## src/rtl/ex_stage_mc.sv

```systemverilog
// MIPS execute stage: owns the EX/MEM register and an iterative MULT/DIV unit with HI/LO.
// ALU instructions keep issuing while MULT/DIV runs; only MFHI/MFLO and a new MULT/DIV wait.
module ex_stage_mc #(
    parameter int DATA_W  = 32,
    parameter int RADDR_W = 5
) (
    input  logic               i_clk,
    input  logic               i_rst_n,
    input  logic               i_valid,
    output logic               o_ready,
    input  logic               i_stall_mem,
    input  logic               i_flush,
    input  logic               i_con_regdst,
    input  logic               i_con_alusrc,
    input  logic               i_con_branch,
    input  logic               i_con_memread,
    input  logic               i_con_memwrite,
    input  logic               i_con_memtoreg,
    input  logic               i_con_regwrite,
    input  logic [1:0]         i_con_aluop,
    input  logic [DATA_W-1:0]  i_addr_NextPC,
    input  logic [DATA_W-1:0]  i_data_rs,
    input  logic [DATA_W-1:0]  i_data_rt,
    input  logic [DATA_W-1:0]  i_data_SignExt,
    input  logic [RADDR_W-1:0] i_addr_mux_0,
    input  logic [RADDR_W-1:0] i_addr_mux_1,
    output logic               o_valid,
    output logic               o_con_branch,
    output logic               o_con_memread,
    output logic               o_con_memwrite,
    output logic               o_con_memtoreg,
    output logic               o_con_regwrite,
    output logic [DATA_W-1:0]  o_data_AddRst,
    output logic [DATA_W-1:0]  o_data_ALU_Rst,
    output logic [DATA_W-1:0]  o_data_rt,
    output logic               o_con_Zero,
    output logic [RADDR_W-1:0] o_addr_MuxRst,
    output logic               o_busy
);

    localparam int CNT_W = $clog2(DATA_W + 1);

    typedef enum logic {ST_IDLE, ST_RUN} md_state_t;

    md_state_t            md_state_q;
    logic [CNT_W-1:0]     cnt_q;
    logic [2*DATA_W-1:0]  acc_q;
    logic [DATA_W-1:0]    opnd_q;
    logic                 is_div_q, neg_q, rem_neg_q, divzero_q;
    logic [DATA_W-1:0]    hi_q, lo_q;

    logic [5:0]           funct;
    logic                 is_mf, is_md, accept, launch, slt_bit;
    logic [DATA_W-1:0]    b_op, alu_res, branch_tgt;
    logic                 md_signed, a_neg, b_neg;
    logic [DATA_W-1:0]    a_mag, b_mag;
    logic [DATA_W:0]      mul_sum, rem_sh, diff;
    logic [2*DATA_W-1:0]  mul_next, div_next, step_next, mul_fix;
    logic [DATA_W-1:0]    q_fix, r_fix;

    assign funct   = i_data_SignExt[5:0];
    assign is_mf   = (i_con_aluop == 2'b10) && (funct == 6'h10 || funct == 6'h12);
    assign is_md   = (i_con_aluop == 2'b10) && (funct[5:2] == 4'b0110);
    assign o_busy  = (md_state_q == ST_RUN);
    assign o_ready = !i_stall_mem && !(o_busy && (is_mf || is_md));
    assign accept  = i_valid && o_ready && !i_flush;
    assign launch  = accept && is_md;

    assign b_op       = i_con_alusrc ? i_data_SignExt : i_data_rt;
    assign branch_tgt = i_addr_NextPC + (i_data_SignExt << 2);
    assign slt_bit    = $signed(i_data_rs) < $signed(b_op);

    always_comb begin
        alu_res = i_data_rs + b_op;
        if (i_con_aluop == 2'b01) begin
            alu_res = i_data_rs - b_op;
        end else if (i_con_aluop == 2'b10) begin
            case (funct)
                6'h22:   alu_res = i_data_rs - b_op;
                6'h24:   alu_res = i_data_rs & b_op;
                6'h25:   alu_res = i_data_rs | b_op;
                6'h2A:   alu_res = {{(DATA_W-1){1'b0}}, slt_bit};
                6'h10:   alu_res = hi_q;
                6'h12:   alu_res = lo_q;
                default: alu_res = i_data_rs + b_op;
            endcase
        end
    end

    // Operand magnitudes; funct[0]=0 selects the signed variants.
    assign md_signed = !funct[0];
    assign a_neg     = md_signed && i_data_rs[DATA_W-1];
    assign b_neg     = md_signed && i_data_rt[DATA_W-1];
    assign a_mag     = a_neg ? -i_data_rs : i_data_rs;
    assign b_mag     = b_neg ? -i_data_rt : i_data_rt;

    // acc_q holds {partial product, multiplier} or {remainder, quotient}.
    assign mul_sum  = {1'b0, acc_q[2*DATA_W-1:DATA_W]} + (acc_q[0] ? {1'b0, opnd_q} : '0);
    assign mul_next = {mul_sum, acc_q[DATA_W-1:1]};
    assign rem_sh   = {acc_q[2*DATA_W-1:DATA_W], acc_q[DATA_W-1]};
    assign diff     = rem_sh - {1'b0, opnd_q};
    assign div_next = diff[DATA_W] ? {rem_sh[DATA_W-1:0], acc_q[DATA_W-2:0], 1'b0}
                                   : {diff[DATA_W-1:0], acc_q[DATA_W-2:0], 1'b1};
    assign step_next = is_div_q ? div_next : mul_next;

    // Divide by zero keeps the all-ones quotient; remainder sign fix restores the dividend.
    assign mul_fix = neg_q ? -step_next : step_next;
    assign q_fix   = (neg_q && !divzero_q) ? -step_next[DATA_W-1:0] : step_next[DATA_W-1:0];
    assign r_fix   = rem_neg_q ? -step_next[2*DATA_W-1:DATA_W] : step_next[2*DATA_W-1:DATA_W];

    always_ff @(posedge i_clk or negedge i_rst_n) begin
        if (!i_rst_n) begin
            md_state_q <= ST_IDLE;
            cnt_q      <= '0;
            acc_q      <= '0;
            opnd_q     <= '0;
            is_div_q   <= 1'b0;
            neg_q      <= 1'b0;
            rem_neg_q  <= 1'b0;
            divzero_q  <= 1'b0;
            hi_q       <= '0;
            lo_q       <= '0;
        end else begin
            case (md_state_q)
                ST_IDLE: begin
                    if (launch) begin
                        md_state_q <= ST_RUN;
                        cnt_q      <= CNT_W'(DATA_W);
                        acc_q      <= {{DATA_W{1'b0}}, a_mag};
                        opnd_q     <= b_mag;
                        is_div_q   <= funct[1];
                        neg_q      <= a_neg ^ b_neg;
                        rem_neg_q  <= a_neg;
                        divzero_q  <= (i_data_rt == '0);
                    end
                end
                ST_RUN: begin
                    acc_q <= step_next;
                    cnt_q <= cnt_q - CNT_W'(1);
                    if (cnt_q == CNT_W'(1)) begin
                        md_state_q <= ST_IDLE;
                        if (is_div_q) begin
                            hi_q <= r_fix;
                            lo_q <= q_fix;
                        end else begin
                            hi_q <= mul_fix[2*DATA_W-1:DATA_W];
                            lo_q <= mul_fix[DATA_W-1:0];
                        end
                    end
                end
                default: md_state_q <= ST_IDLE;
            endcase
        end
    end

    // EX/MEM register: hold on stall, load on accept, otherwise insert a bubble.
    always_ff @(posedge i_clk or negedge i_rst_n) begin
        if (!i_rst_n) begin
            o_valid        <= 1'b0;
            o_con_branch   <= 1'b0;
            o_con_memread  <= 1'b0;
            o_con_memwrite <= 1'b0;
            o_con_memtoreg <= 1'b0;
            o_con_regwrite <= 1'b0;
            o_data_AddRst  <= '0;
            o_data_ALU_Rst <= '0;
            o_data_rt      <= '0;
            o_con_Zero     <= 1'b0;
            o_addr_MuxRst  <= '0;
        end else if (!i_stall_mem) begin
            if (accept) begin
                o_valid        <= 1'b1;
                o_con_branch   <= i_con_branch;
                o_con_memread  <= i_con_memread;
                o_con_memwrite <= i_con_memwrite;
                o_con_memtoreg <= i_con_memtoreg;
                o_con_regwrite <= i_con_regwrite;
                o_data_AddRst  <= branch_tgt;
                o_data_ALU_Rst <= alu_res;
                o_data_rt      <= i_data_rt;
                o_con_Zero     <= (alu_res == '0);
                o_addr_MuxRst  <= i_con_regdst ? i_addr_mux_1 : i_addr_mux_0;
            end else begin
                o_valid        <= 1'b0;
                o_con_branch   <= 1'b0;
                o_con_memread  <= 1'b0;
                o_con_memwrite <= 1'b0;
                o_con_memtoreg <= 1'b0;
                o_con_regwrite <= 1'b0;
                o_con_Zero     <= 1'b0;
            end
        end
    end

endmodule
```

## config.mk

```make
export PLATFORM = ihp-sg13g2
export DESIGN_NAME = ex_stage_mc
export DESIGN_NICKNAME = d
export VERILOG_FILES = /design/src/rtl/ex_stage_mc.sv
export SDC_FILE = /design/constraint.sdc
export NUM_CORES = 1
export LEC_CHECK = 0
export BUFFER_PORTS_ARGS = -buffer_cell sg13g2_buf_4
export CORE_UTILIZATION = 55
export DETAILED_ROUTE_END_ITERATION = 6
export PLACE_DENSITY = 0.75
export SYNTH_ARGS = -nofsm -noshare
export SYNTH_HDL_FRONTEND = slang
export SYNTH_SLANG_ARGS = --single-unit
```

## constraint.sdc

```tcl
create_clock -name i_clk -period 8.7 [get_ports i_clk]
set_input_delay 1.305 -clock i_clk [delete_from_list [all_inputs] [get_ports i_clk]]
set_output_delay 1.305 -clock i_clk [all_outputs]
set_load 0.02 [all_outputs]
```

* Word-level counts from Yosys, hierarchy flattened
Cells that the tools add are included.
Cells by class: $add $sub $neg 11, $lt $le $gt $ge 1, eq/ne operators 11, muxes and demuxes 29, bitwise logic cells 5, reductions and logical operators 22
Operators by type and width (number):
- 32-bit 2-to-1 mux | 10
- 64-bit 2-to-1 mux | 4
- 32-bit case mux with 6 select lines | 1
- 32-bit negator | 4
- 64-bit case mux with 2 select lines | 1
- 32-bit adder | 2
- 32-bit zero test | 2
- 64-bit negator | 1
- 32-bit by 32-bit adder with 33-bit output | 1
- 33-bit by 32-bit subtractor with 33-bit output | 1
- 32-bit bitwise AND | 1
- 32-bit less-than comparator | 1
- 32-bit OR | 1
- 32-bit subtractor | 1
- 6-bit == test, second input constant | 4
- 6-bit by 5-bit == test with 1-bit output, second input constant | 2
- 6-bit case mux with 2 select lines | 1
- 1-bit logical AND | 10
- 1-bit 2-to-1 mux | 9
- 6-bit by 1-bit == test with 1-bit output, second input constant | 1
- 6-bit 2-to-1 mux | 1
- 2-bit AND reduction | 3
- 6-bit by 1-bit subtractor with 6-bit output, second input constant | 1
- 1-bit zero test | 5
- other kinds (9) | 11
Word-level totals: register bits 279, output and inout bits 110, logic and storage cells 100

* Longest topological paths before layout
depth after elaboration 12, depth in mapped cells 26

* Worst setup path before layout
OpenSTA, ideal clock, no wires.
path type input-to-reg, from input i_con_alusrc, to register o_con_Zero, arrival time 4.000 ns, path slack 4.570 ns, stages on the path 24, path buffers 6, cells stage by stage buf_4 mux2_1 buf_1 a21o_1 a221oi_1 o21ai_1 buf_1 nand3_1 and3_1 o21ai_1 buf_2 a22oi_1 buf_4 a21oi_1 or4_1 a21o_1 buf_8 nand4_1 nand4_1 a21oi_1 mux2_1 a221oi_1 nand4_1 o21ai_1
Between the ends: longest elaborated chain between the ends 7
Ends and longest elaborated chain:
- start, declared | RTL line 14 | input logic i_con_alusrc,
- 32-bit 2-to-1 mux * | RTL line 69 | assign b_op = i_con_alusrc ? i_data_SignExt : i_data_rt;
- 32-bit adder (tied with other cells) | RTL line 74, 85
- 32-bit case mux with 6 select lines | RTL line 78 | case (funct)
- 32-bit 2-to-1 mux | RTL line 77 | end else if (i_con_aluop == 2'b10) begin
- 32-bit 2-to-1 mux * | RTL line 75 | if (i_con_aluop == 2'b01) begin
- 32-bit zero test * | RTL line 181 | o_con_Zero <= (alu_res == '0);
- 1-bit 2-to-1 mux * | RTL line 171 | if (accept) begin
- end signal, assigned | RTL line 181
- end, declared | RTL line 36 | output logic o_con_Zero,
Mark *: on every way between the ends. The rest lies on a longest branch, timed or not. A chain may end at the register's enable or synchronous reset.

* Worst setup path after layout
Same ends and word-level chain as after synthesis.

==> implementation parameters <==
Parameter                              Value

Status
  Result of the run    finished, final reports clean

Flow run
  # Max-Cap Violations    0

Floorplanning
  Core region area    0.0899 mm2
  Die extent in y    337 um
  Die Footprint    0.113 mm2
  Number of well taps    0
  I/O pin count    262
  Initial cell density of the core    0.557
  Die Wd    337 um
  Number of placement rows    79

Drt
  Via density    6.94
  Final routed wirelength across all metal layers    134000 um
  DRT iter0 DRCs    2369
  Pre-Repair DR Iteration Count    5
  Routed length per placed instance    32.4 um
  Residual antenna-violating net count after detailed routing    0
  Via Count    28700
  Post-detailed-route DRC marker count    0

Clocking
  Clock network latency to the later pin of the worst-skew pair    0.29 ns
  Buffer cell driving the clock tree root    sg13g2_buf_16
  Clk pin slew, worst setup/hold paths    0.03 ns
  Count of H-tree levels built during CTS    3
  Clock tree from TritonCTS    built
  PostCTS Resize Cnt    0
  Clk sink count    279
  Hold Buf Count CTS    0
  Number of buffers added for setup after CTS    0
  Clock tree buffer depth    3
  Number of buffers inserted during clock tree synthesis    44

Logic synthesis
  Area leader, netlist    sg13g2_dfrbpq_1
  Syn Nets    4154
  Cell types with the largest area share after synthesis    sg13g2_dfrbpq_1, sg13g2_o21ai_1, sg13g2_xnor2_1
  Mapped Area    0.0500 mm2
  Seq cells post-synth    279
  Post-synthesis cell count    4002
  Area share of the largest cell type after synthesis    0.273
  Prevailing post-synth register cell    sg13g2_dfrbpq_1
  Proportion of synthesized chip area in sequential cells    0.273
  Count of different cell masters after synthesis    43
  Count of yosys warnings during synthesis    1
  Average cell area after synthesis    12.5 um2

Finish
  Layout cell share with drive strength beyond 1    0.0843
  Area Overhead vs Synth    7.69%
  Layout net count    4278
  Antenna diodes    0

STA
  RSZ-0062 raised after global routing    no
  Number of max-fanout violations in the final report    0
  Final worst path period need    4.88 ns
  Final setup violation count    0
  Worst hold-check slack    0.280 ns
  Achievable Freq    205 MHz
  Final Skew    0.0138 ns
  Part of the cycle the worst path needs    0.561
  Number of hold violations in the final report    0
  Worst slew margin    0.773
  Final slew viol count    0
  Slew of the pin with the lowest slew margin    0.570 ns
  Sum of negative setup slack    0 ns

Power and ir drop
  Proportion of power drawn by the clock network    0.205
  Switching share of power    0.360
  Leakage Power    2.54 uW
  Total power density per cell area    113 mW/mm2
  Net switching power of the design    2190 uW
  Register share of total power    0.371
  Cell Int Power    3890 uW
  Logic gate share of total power    0.424
  Worst ir drop on vdd    3.22 mV

Setup path
  Worst EP required    8.85 ns
  Signal arrival time at the worst endpoint    5.03 ns
  Peak fanout along the critical path    7
  Critical path class    in -> reg
  Kind of end point of the critical path    flop
  Startpoint Class    primary input

Placement
  RD Place Congestion    0.603
  IO buf count    261
  DPL Wire Length    111000 um

Global route
  Maximum number of pins on one net before global-route repair    9
  Global-route usage over all layers    0.151
  Initial antenna violation count    0
  Number of global-route vias before repair    27500
  Wire length of the first global-routing pass    199000 um
  Overflow left after global routing    0

Worst hold path
  Hold crit path type    reg -> reg
registers in the layout, summed over array words and instances (netlist names), 5 cells and up:
name and count:
o_data_rt 32, o_data_AddRst 32, o_addr_MuxRst 5, o_data_ALU_Rst 32
acc_q 64, hi_q 32, cnt_q 6, lo_q 32
opnd_q 32
cells in the mapped netlist (5+ instances only):
| library cell | n |
|---|---|
| sg13g2_and2_1 | 78 |
| sg13g2_nor3_1 | 91 |
| sg13g2_nor3_2 | 5 |
| sg13g2_nand2_1 | 496 |
| sg13g2_nand4_1 | 51 |
| sg13g2_and3_1 | 25 |
| sg13g2_o21ai_1 | 499 |
| sg13g2_a221oi_1 | 68 |
| sg13g2_buf_4 | 32 |
| sg13g2_a21o_1 | 71 |
| sg13g2_buf_1 | 412 |
| sg13g2_nand3_1 | 141 |
| sg13g2_a22oi_1 | 128 |
| sg13g2_inv_1 | 147 |
| sg13g2_nor2_1 | 337 |
| sg13g2_buf_2 | 39 |
| sg13g2_or2_1 | 47 |
| sg13g2_a21oi_1 | 257 |
| sg13g2_mux2_1 | 126 |
| sg13g2_and4_1 | 20 |
| sg13g2_nand3b_1 | 21 |
| sg13g2_xor2_1 | 105 |
| sg13g2_inv_2 | 7 |
| sg13g2_or3_1 | 21 |
| sg13g2_nor2b_1 | 76 |
| sg13g2_buf_8 | 26 |
| sg13g2_nand2b_1 | 70 |
| sg13g2_dfrbpq_1 | 279 |
| sg13g2_xnor2_1 | 252 |
| sg13g2_nor4_1 | 30 |
| sg13g2_or4_1 | 16 |
through the flow:
step                worst slack [ns]  instances  power (uW)  area [um2]   util
finish                          3.82       4130        6080       53900  0.599
global route                    3.54       4130        6360       53900  0.599
CTS                             3.96       4130        6010       53900  0.599
detailed placement              3.61       4080        4760       51600  0.575
global placement                3.73       4080        4740       51600  0.575
floorplan                       4.57       4002        4180       50000      -
kinds of logic after synthesis:
logic type,count (synthesis),synth area share
and+or+nand+nor,1542,0.264
DFF,279,0.273
buffers and inverters,670,0.109
xor gates and xnor gates,357,0.104
muxes,127,0.0461
AOI/OAI and AO/OA,1027,0.204
power by group through the flow:
stage | sequential (uW) | clock [uW] | combinational [uW]
2_1_floorplan | 2190 | 0 | 1990
3_3_place_gp | 2260 | 0 | 2480
3_5_place_dp | 2260 | 0 | 2500
4_1_cts | 2250 | 1240 | 2520
5_1_grt | 2280 | 1290 | 2790
6_report | 2250 | 1250 | 2570
layer usage:
layer,wire [um],GRT usage,up-vias
Metal5,506,0,-
Metal4,9810,0.0125,58
Metal3,64400,0.263,1260
Metal2,59200,0.337,13400
Metal1,-,-,13900
placed cells by master (no fill, tap or decap), types with 7 or more instances in the layout:
master           synthesis  layout
sg13g2_xor2_1          105     105
sg13g2_inv_1           147     148
sg13g2_mux2_1          126     126
sg13g2_and2_1           78      78
sg13g2_nand4_1          51      51
sg13g2_xnor2_1         252     252
sg13g2_dfrbpq_1        279     279
sg13g2_a221oi_1         68      68
sg13g2_or3_1            21      21
sg13g2_nor2_1          337     337
sg13g2_inv_2             7       7
sg13g2_buf_16            3      49
sg13g2_and4_1           20      20
sg13g2_or4_1            16      16
sg13g2_a22oi_1         128     128
sg13g2_nor4_1           30      30
sg13g2_nor3_1           91      91
sg13g2_buf_4            32     261
sg13g2_a21oi_1         257     257
sg13g2_and3_1           25      25
sg13g2_nand2b_1         70      70
sg13g2_nor2b_1          76      76
sg13g2_nand3b_1         21      21
sg13g2_nand2_1         496     496
sg13g2_or2_1            47      47
sg13g2_a21o_1           71      71
sg13g2_nand3_1         141     141
sg13g2_buf_1           412     329
sg13g2_o21ai_1         499     499
layout make-up:
cell class | instances | area [um2]
Clock buffer | 49 | 2220
Sequential cell | 279 | 13700
Fill cell | 4997 | 36000
Clock inverter | 1 | 5.44
Inverter | 158 | 894
Multi-Input combinational cell | 3053 | 30900
Timing Repair Buffer | 590 | 6180
final timing paths:
check / from / end / slack, ns / depth (start not counted)
hold / removal: lo_q[23] / lo_q[23] / 0.28 / 2
max in group asynchronous: i_rst_n / opnd_q[18] / 5.47 / 9
setup reg to reg: opnd_q[10] / hi_q[26] / 3.91 / 21
min in group asynchronous: i_rst_n / o_data_AddRst[0] / 1.23 / 1
setup / recovery: i_con_alusrc / o_con_Zero / 3.82 / 22
hold reg to reg: lo_q[23] / lo_q[23] / 0.28 / 2
critical path, cell delays in order:
cell and delay, ns:
sg13g2_buf_4 0.08, sg13g2_buf_1 0.12, sg13g2_buf_1 0.18, sg13g2_mux2_1 0.18
sg13g2_buf_1 0.16, sg13g2_a221oi_1 0.11, sg13g2_o21ai_1 0.27, sg13g2_nand3_1 0.17
sg13g2_and3_1 0.14, sg13g2_o21ai_1 0.32, sg13g2_a22oi_1 0.29, sg13g2_a21oi_1 0.26
sg13g2_or4_1 0.18, sg13g2_a21o_1 0.16, sg13g2_buf_1 0.16, sg13g2_a21oi_1 0.10
sg13g2_o21ai_1 0.10, sg13g2_and4_1 0.18, sg13g2_nand4_1 0.11, sg13g2_nor4_1 0.21
sg13g2_nand4_1 0.17, sg13g2_o21ai_1 0.10
Power figures use the tool's default switching activity.
